**src/rtl/uart_boot_loader.sv**
```systemverilog
// Purpose : UART 8N1 program loader; writes a checksummed frame of 16-bit words
//           into the program BSRAM from address 0 and then releases the CPU.
// Latency : memory write registered one cycle after the byte completing each word;
//           done/boot_mode update one cycle after the checksum byte.
// Backpressure: none; the UART line cannot be stalled, every byte is consumed on arrival.
// Ports:
//   clk, rst_n        clock, asynchronous active-low reset
//   rx                UART receive line (idle high, asynchronous)
//   mem_ad/mem_din    BSRAM write address / data
//   mem_wre/mem_ce    BSRAM write enable (1-cycle pulse) / chip enable (always 1)
//   boot_mode         1 while the loader owns memory, 0 once the CPU may run
//   done/err          sticky load-complete / frame-rejected flags
//   words_loaded      words written in the current or last frame
module uart_boot_loader #(
  parameter int CLKS_PER_BIT = 234,
  parameter int ADDR_W       = 11,
  parameter int DATA_W       = 16,
  parameter int TIMEOUT_CYC  = 2700000
) (
  input  logic              clk,
  input  logic              rst_n,
  input  logic              rx,
  output logic [ADDR_W-1:0] mem_ad,
  output logic [DATA_W-1:0] mem_din,
  output logic              mem_wre,
  output logic              mem_ce,
  output logic              boot_mode,
  output logic              done,
  output logic              err,
  output logic [ADDR_W:0]   words_loaded
);

  localparam int CW = $clog2(CLKS_PER_BIT);
  localparam int TW = $clog2(TIMEOUT_CYC);
  localparam logic [CW-1:0] HALF_M1 = CW'(CLKS_PER_BIT / 2 - 1);
  localparam logic [CW-1:0] FULL_M1 = CW'(CLKS_PER_BIT - 1);
  localparam logic [TW-1:0] TO_M1   = TW'(TIMEOUT_CYC - 1);
  localparam logic [16:0]   MAX_LEN = 17'(2 ** ADDR_W);

  // ---------------------------------------------------------------- receiver
  typedef enum logic [2:0] {R_IDLE, R_START, R_DATA, R_STOP, R_WAIT} rx_state_t;

  rx_state_t       rstate, rnext;
  logic            rx_s1, rx_s2, rx_d;
  logic [CW-1:0]   bit_cnt, cnt_n;
  logic [2:0]      bit_idx, idx_n;
  logic [7:0]      shreg, sh_n;
  logic            byte_valid, bv_n;
  logic            ferr, ferr_n;
  logic [7:0]      rx_byte;

  assign rx_byte = shreg;

  always_ff @(posedge clk or negedge rst_n) begin
    if (!rst_n) begin
      rx_s1      <= 1'b1;
      rx_s2      <= 1'b1;
      rx_d       <= 1'b1;
      rstate     <= R_IDLE;
      bit_cnt    <= '0;
      bit_idx    <= '0;
      shreg      <= '0;
      byte_valid <= 1'b0;
      ferr       <= 1'b0;
    end else begin
      rx_s1      <= rx;
      rx_s2      <= rx_s1;
      rx_d       <= rx_s2;
      rstate     <= rnext;
      bit_cnt    <= cnt_n;
      bit_idx    <= idx_n;
      shreg      <= sh_n;
      byte_valid <= bv_n;
      ferr       <= ferr_n;
    end
  end

  always_comb begin
    rnext  = rstate;
    cnt_n  = bit_cnt + 1'b1;
    idx_n  = bit_idx;
    sh_n   = shreg;
    bv_n   = 1'b0;
    ferr_n = 1'b0;
    case (rstate)
      R_IDLE: begin
        cnt_n = '0;
        if (rx_d && !rx_s2) rnext = R_START;
      end
      R_START: begin
        // Mid-bit re-check rejects glitches shorter than half a bit.
        if (bit_cnt == HALF_M1) begin
          cnt_n = '0;
          idx_n = '0;
          rnext = rx_s2 ? R_IDLE : R_DATA;
        end
      end
      R_DATA: begin
        if (bit_cnt == FULL_M1) begin
          cnt_n = '0;
          sh_n  = {rx_s2, shreg[7:1]};
          idx_n = bit_idx + 3'd1;
          if (bit_idx == 3'd7) rnext = R_STOP;
        end
      end
      R_STOP: begin
        if (bit_cnt == FULL_M1) begin
          cnt_n = '0;
          if (rx_s2) begin
            bv_n  = 1'b1;
            rnext = R_IDLE;
          end else begin
            ferr_n = 1'b1;
            rnext  = R_WAIT;
          end
        end
      end
      R_WAIT: begin
        // Line held low after a bad stop bit: re-arm only once it idles high.
        cnt_n = '0;
        if (rx_s2) rnext = R_IDLE;
      end
      default: rnext = R_IDLE;
    endcase
  end

  // ------------------------------------------------------------------ loader
  typedef enum logic [2:0] {SYNC, LEN_HI, LEN_LO, D_HI, D_LO, CSUM, DONE, ERR} ld_state_t;

  ld_state_t       state, nstate;
  logic [7:0]      len_hi, hi_byte, sum;
  logic [ADDR_W:0] len_q;
  logic [ADDR_W-1:0] addr;
  logic [TW-1:0]   idle_cnt;
  logic [15:0]     len_full;
  logic [ADDR_W:0] wl_inc;
  logic            in_frame, timeout_hit, sync_hit;

  assign mem_ce      = 1'b1;
  assign len_full    = {len_hi, rx_byte};
  assign wl_inc      = words_loaded + 1'b1;
  assign in_frame    = (state == LEN_HI) || (state == LEN_LO) || (state == D_HI) ||
                       (state == D_LO) || (state == CSUM);
  // A byte arriving on the expiry cycle wins over the timeout.
  assign timeout_hit = in_frame && !byte_valid && (idle_cnt == TO_M1);
  assign sync_hit    = ((state == SYNC) || (state == ERR)) && byte_valid && (rx_byte == 8'hA5);

  always_ff @(posedge clk or negedge rst_n) begin
    if (!rst_n) state <= SYNC;
    else        state <= nstate;
  end

  always_comb begin
    nstate = state;
    case (state)
      SYNC, ERR: if (sync_hit) nstate = LEN_HI;
      LEN_HI:    if (byte_valid) nstate = LEN_LO;
      LEN_LO: begin
        if (byte_valid) begin
          if (len_full == 16'd0 || {1'b0, len_full} > MAX_LEN) nstate = ERR;
          else                                                 nstate = D_HI;
        end
      end
      D_HI:      if (byte_valid) nstate = D_LO;
      D_LO:      if (byte_valid) nstate = (wl_inc == len_q) ? CSUM : D_HI;
      CSUM:      if (byte_valid) nstate = (rx_byte == sum) ? DONE : ERR;
      DONE:      nstate = DONE;
      default:   nstate = SYNC;
    endcase
    if (in_frame && (ferr || timeout_hit)) nstate = ERR;
  end

  always_ff @(posedge clk or negedge rst_n) begin
    if (!rst_n) begin
      mem_ad       <= '0;
      mem_din      <= '0;
      mem_wre      <= 1'b0;
      boot_mode    <= 1'b1;
      done         <= 1'b0;
      err          <= 1'b0;
      words_loaded <= '0;
      len_hi       <= '0;
      len_q        <= '0;
      hi_byte      <= '0;
      sum          <= '0;
      addr         <= '0;
      idle_cnt     <= '0;
    end else begin
      mem_wre <= 1'b0;
      if (!in_frame || byte_valid) idle_cnt <= '0;
      else                         idle_cnt <= idle_cnt + 1'b1;

      if (sync_hit) begin
        err          <= 1'b0;
        sum          <= '0;
        addr         <= '0;
        words_loaded <= '0;
      end

      if (byte_valid) begin
        case (state)
          LEN_HI: len_hi <= rx_byte;
          LEN_LO: len_q  <= len_full[ADDR_W:0];
          D_HI: begin
            hi_byte <= rx_byte;
            sum     <= sum + rx_byte;
          end
          D_LO: begin
            mem_din      <= {hi_byte, rx_byte};
            mem_ad       <= addr;
            mem_wre      <= 1'b1;
            addr         <= addr + 1'b1;
            words_loaded <= wl_inc;
            sum          <= sum + rx_byte;
          end
          default: ;
        endcase
      end

      if (nstate == ERR && state != ERR) err <= 1'b1;
      if (nstate == DONE && state == CSUM) begin
        done      <= 1'b1;
        boot_mode <= 1'b0;
      end
    end
  end

endmodule

```
**config.mk**
```make
export PLATFORM = asap7
export DESIGN_NAME = uart_boot_loader
export DESIGN_NICKNAME = d
export VERILOG_FILES = /design/src/rtl/uart_boot_loader.sv
export SDC_FILE = /design/constraint.sdc
export NUM_CORES = 1
export LEC_CHECK = 0
export ABC_AREA = 1
export BUFFER_PORTS_ARGS = -buffer_cell BUFx2_ASAP7_75t_R
export CELL_PAD_IN_SITES_DETAIL_PLACEMENT = 0
export CELL_PAD_IN_SITES_GLOBAL_PLACEMENT = 1
export CORE_ASPECT_RATIO = 0.6
export CORE_UTILIZATION = 50
export CORNER = TC
export CTS_CLUSTER_DIAMETER = 30
export DETAILED_ROUTE_END_ITERATION = 8
export PLACE_DENSITY = 0.85
export REMOVE_ABC_BUFFERS = 1
export SKIP_LAST_GASP = 1
export SLEW_MARGIN = 40
export SYNTH_ARGS = -nofsm -noshare
export SYNTH_HDL_FRONTEND = slang
export SYNTH_SLANG_ARGS = --single-unit
```
**constraint.sdc**
```tcl
# times in ps, capacitances in fF
create_clock -name clk -period 940 [get_ports clk]
set_clock_uncertainty 15 [all_clocks]
set_input_delay 188 -clock clk [delete_from_list [all_inputs] [get_ports clk]]
set_output_delay 188 -clock clk [all_outputs]
set_load 0.5 [all_outputs]
```
---- Word-level counts from Yosys, hierarchy flattened ----
Cells that the tools add are included.
word-level totals
  bits in registers ....................... 142
  output and inout bits ................... 44
  logic and storage cells ................. 138
cells by class
  $add $sub $neg .......................... 6
  $lt $le $gt $ge ......................... 1
  equality and inequality tests ........... 27
  muxes and demuxes ....................... 46
  reduce and logical (&&, ||, !) cells .... 35
operators by type and width
  cell                                                              number
  two-way mux 3 bit                                                 18
  two-way mux 8 bit                                                 5
  two-way mux 12 bit                                                3
  two-way mux 11 bit                                                3
  == test 3 bit (second input constant)                             8
  one-hot mux 8 bit (3 select lines)                                1
  adder 22 x 1 -> 22 bit (second input constant)                    1
  == test 22 bit (second input constant)                            1
  two-way mux 22 bit                                                1
  one-hot mux 3 bit (7 select lines)                                1
  == test 8 bit (second input constant)                             2
  greater-than comparator 16 x 12 -> 1 bit (second input constant)  1
  zero test 16 bit                                                  1
  one-hot mux 3 bit (5 select lines)                                1
  adder 12 x 1 -> 12 bit (second input constant)                    1
  == test 12 bit                                                    1
  == test 3 x 2 -> 1 bit (second input constant)                    4
  != test 2 bit (second input constant)                             6
  adder 11 x 1 -> 11 bit (second input constant)                    1
  two-way mux 1 bit                                                 11
  AND reduction 2 bit                                               5
  adder 8 x 1 -> 8 bit (second input constant)                      1
  adder 8 bit                                                       1
  == test 8 x 7 -> 1 bit (second input constant)                    1
  14 further kinds                                                  36

---- Logic depth before layout (Yosys ltp) ----
  word-level depth ........................ 13
  gate-level depth with buffers ........... 14
  depth with buffers taken out ............ 13

---- Worst setup path before layout ----
No wires, ideal clock.
  path kind ............................... register to register
  from .................................... register shreg[1] (netlist: rx_byte[1])
  to ...................................... register sum[7]
  setup time .............................. 8.8 ps
  arrival time ............................ 374.4 ps
  data required time ...................... 916.2 ps
  setup slack ............................. 541.8 ps
  stages on the path, launching flop included .. 12
  path buffers ............................ 0
  clock period less this slack ............ 398.2 ps
  path through ............................ DFFASRHQNx1 > INVx1 > FAx1 > INVx1 > FAx1 > FAx1 > FAx1 > FAx1 > INVx1 > FAx1 > XNOR2x2 > AO22x1
between the ends
  cells in the longest elaborated chain, start to end .. 5
  elaborated cells on any way between the ends .. 6
  those cells by class .................... add/sub: 1; eq/ne: 1; mux: 3; reduce/logical: 1
ends and longest elaborated chain
  element                                              line  text
  start, declared                                      47    logic [7:0] shreg, sh_n;
  start signal, assigned                               72    shreg <= sh_n;
  branches (longest 4 deep; another with adder 8 bit)  n/a
  two-way mux 8 bit *                                  200   if (byte_valid) begin
  end signal, assigned                                 206   sum <= sum + rx_byte;
  end signal, assigned                                 214   sum <= sum + rx_byte;
  end, declared                                        131   logic [7:0] len_hi, hi_byte, sum;
Every way passes the cells marked *.
A chain may end at the register's enable or synchronous reset.

---- Worst setup path in the final report ----
  from .................................... register state[0]
  to ...................................... register boot_mode
between the ends
  cells in the longest elaborated chain, start to end .. 12
  elaborated cells on any way between the ends .. 30
  those cells by class .................... eq/ne: 8; mux: 8; reduce/logical: 14
ends and longest elaborated chain
  element                                                                     line  text
  start, declared                                                             130   ld_state_t state, nstate;
  start signal, assigned                                                      150   else state <= nstate;
  branches (longest 9 deep; another with one-hot mux 3 bit (7 select lines))  n/a
  two-way mux 3 bit *                                                         170   if (in_frame && (ferr || timeout_hit)) nstate = ERR;
  named net nstate[0]                                                         130
  == test 3 bit *                                                             221   if (nstate == DONE && state == CSUM) begin
  logical AND 1 bit *                                                         221
  end signal, assigned                                                        178   boot_mode <= 1'b1;
  end signal, assigned                                                        223   boot_mode <= 1'b0;
  end, declared                                                               27    output logic boot_mode,
Mark *: on every way through the listed nets, which the timed path passes.

==> results.txt <==
The flow ran to the end, and the final reports show no timing, DRC or antenna violations. Setup repair after global routing left no endpoint under its margin. The path type of the worst setup path is flop to flop. The netlist uses 34 different library cells.

The setup total negative slack is 0 ps. The placed instances occupy a cell area of 125 sq um. The required time of the worst setup path is 992 ps. In the synthesized netlist the dominant register cell turns out to be DFFASRHQNx1. The top-level I/O count came out at 47.

The final max-slew violation count came to 0. The fraction of layout instances using a drive strength above 1 is 0.148. The finished layout holds 1107 standard cells, fillers aside. Summed over all layers, the routed wires come to 2120 um. The post-CTS clock slew at the launch and capture registers of the worst setup and hold paths came out at 15 ps. Before antenna repair, the detailed router went through 3 iterations. The residual antenna-violating net count after detailed routing is 0. After synthesis, the cell types taking the most area are DFFASRHQNx1 47%, NOR2x1 8.7%, AO21x1 6.5%, INVx1 5.4%, NAND2x1 4.0%. The top cell type's share of synthesized area is 0.470. Static timing analysis puts the maximum clock frequency at 2010 MHz. The fraction of synthesis flops using an asynchronous set or reset pin came out at 1.00. The effective utilization at floorplan came out at 0.506.

The max-capacitance violation count is 0. The share of synthesized area occupied by flip-flops and latches is 0.470. The maximum clock path buffer count came out at 2.

The library cell used most frequently in the layout, excluding fill and tap cells, is TIEHIx1. The number of buffer cells added on primary ports is 45. Setup violations remaining at the end of the flow were counted as 0. The floorplan step defined a core boundary enclosing 226 sq um. The final route contains 7678 vias. The total of warnings raised by yosys is 1. The placed instance count came out at 1073. The buffer type at the clock tree root is BUFx4. The clock latency of the later-clocked register in the worst-skew pair came out at 86 ps.

The number of global-route vias before repair came out at 6557. Using the TritonRoute via totals, the vias-per-cell ratio works out to 6.94. After detailed routing, the number of remaining DRC violations is 0. In this run the power density over the cells is 2480 mW/mm^2. The clock period could shrink to 497 ps. The maximum fanout along the worst path is 19.

The area used by multi-input combinational logic is 51.7 sq um. The count of instances resized after the clock tree is built is 0. The full die area is 295 sq um.

Buffers inserted to repair hold after CTS numbered 0. Summed over all layers, the global routing overflow is 0. TritonCTS built the clock tree.

Compared with the post-synthesis result, the final layout area differs by 14.2%. After legalization and detailed placement, the total HPWL measured 1540 um. The net count of the finished layout came out at 1017. Summing all flip-flop and latch instances after layout gives 53.8 sq um. In this run the post-CTS setup repair buffer count came out at 0. In this run, CTS created clock tree buffers numbering 17. The post-synthesis instance area is 114 sq um. The register bit total from synthesis came out at 142.

The arrival time reported for the critical path endpoint is 548 ps. The first global-routing pass estimated 3390 um of wire. The largest net degree at the start of global routing is 102. The number of hold-slack violations in the final timing report came out at 0. The horizontal extent of the die came out at 21.5 um.

The headroom to the max-slew limit is 0.422. The maximum VDD drop is 1360 uV. The depth of the CTS H-tree came out at 4.

The min-delay analysis places its worst path in the category flop to flop. The DRC marker count from the first detailed-route iteration came out at 264. Leaving out fill and tap cells, the most frequent cells in the layout are 143 x TIEHIx1, 142 x DFFASRHQNx1, 141 x INVx1.

The die height came out at 13.7 um. The final standard cell area without fillers is 131 sq um. The worst setup path is captured at a flop. The wire length per cell is 1.91 um. Summed over all instances, the cell type with the most area after synthesis is DFFASRHQNx1.

The count of antenna diodes in the layout is 0. The filler cells instantiated in the layout total 1202. The weighted congestion reported at the end of routability-driven placement came out at 0.568.

The share of the clock period used by the worst path after layout came out at 0.528. The worst setup path is launched from a flop. The total routing usage reported by global routing came out at 0.0895. The leakage power total is 98.3 nW. The average instance in the mapped netlist occupies 0.139 sq um.

At the pin with the least slew margin, the transition time is 185 ps. Clock tree synthesis found a total of 142 sinks. The number of cell rows came out at 43. The count of mapped cells out of synthesis came out at 826.
final timing paths:
| path | start | end | slack (ps) | cells past startpoint |
|---|---|---|---|---|
| setup / recovery | state[0] | boot_mode | 443 | 10 |
| max in group asynchronous | rst_n | rx_s2 | 592 | 4 |
| setup reg to reg | state[0] | boot_mode | 443 | 10 |
| hold / removal | rx_s1 | rx_s2 | 31 | 1 |
| min in group asynchronous | rst_n | words_loaded[6] | 101 | 1 |
| hold reg to reg | rx_s1 | rx_s2 | 31 | 1 |
registers in the layout (all words and copies together) (netlist names), 3 cells and up:
register,count
idle_cnt,22
mem_din,16
len_q,12
words_loaded,12
addr,11
mem_ad,11
bit_cnt,8
hi_byte,8
len_hi,8
rx_byte,8
sum,8
bit_idx,3
rstate,3
state,3
area by class of cell:
cell class / count / share of cell area
Clock buffer: 21 / 0.0318
Clock inverter: 11 / 0.00736
Inverter: 144 / 0.0485
Multi-Input combinational cell: 508 / 0.395
Sequential cell: 142 / 0.412
Tap cell: 86 / 0.0192
Tie cell: 143 / 0.0478
Timing Repair Buffer: 52 / 0.0382
cell usage after synthesis, drive strengths merged (4+ instances only):
cell type,count
AND3,51
INV,144
OA211,4
NOR3,9
AOI21,26
AO32,11
BUF,31
OAI21,35
AND4,12
AO22,8
XNOR2,11
NAND2,55
AO21,85
XOR2,6
AND2,23
DFFASRHQN,142
FA,6
NOR2,116
OR4,4
OA21,14
OR3,10
NAND3,17
critical path, stage by stage, from the launching register on:
cell	delay, ps
DFFASRHQNx1	78
NAND2x1	28
NOR2x1	73
AND2x2	65
INVx2	46
BUFx10	43
OA211x2	40
AO21x1	26
AND2x2	23
INVx1	11
OA21x2	22
per-layer routing:
layer,routed length (um),part of all wire,GRT usage
M4,232,0.11,0.0292
M5,21,0.0099,0.0132
M3,875,0.41,0.142
M7,0,0,0
M2,985,0.47,0.263
M6,0,0,0
report_power, final:
group	leakage, nW	switching [mW]	total (mW)	internal [mW]
Sequential	20.1	0.00596	0.111	0.105
Clock	7.32	0.0761	0.173	0.0966
Combinational	70.9	0.0257	0.0404	0.0146
Total	98.3	0.108	0.324	0.216
stage by stage:
stage	utilization	power, mW	hold slack, ps	setup slack [ps]
final	0.578	0.324	31.4	443
after global routing	0.578	0.335	33.3	429
after CTS	0.574	0.325	32.1	450
after detailed placement	0.551	0.153	32.5	457
after global placement	0.548	0.153	32.2	416
after floorplan	-	0.146	31.6	400
logic make-up (layout without fill, tap and decap cells):
group	Yosys count	after routing	synth area share
AND/OR/NAND/NOR	300	300	0.250
buffers and inverters	175	228	0.0778
XOR/XNOR	17	17	0.0239
AO/OA/AOI/OAI	185	185	0.167
adder cells (fa/ha/maj)	6	6	0.0107
other	1	143	0.000382
flip-flops	142	142	0.470
No activity file was read; power rests on OpenSTA's default activity.
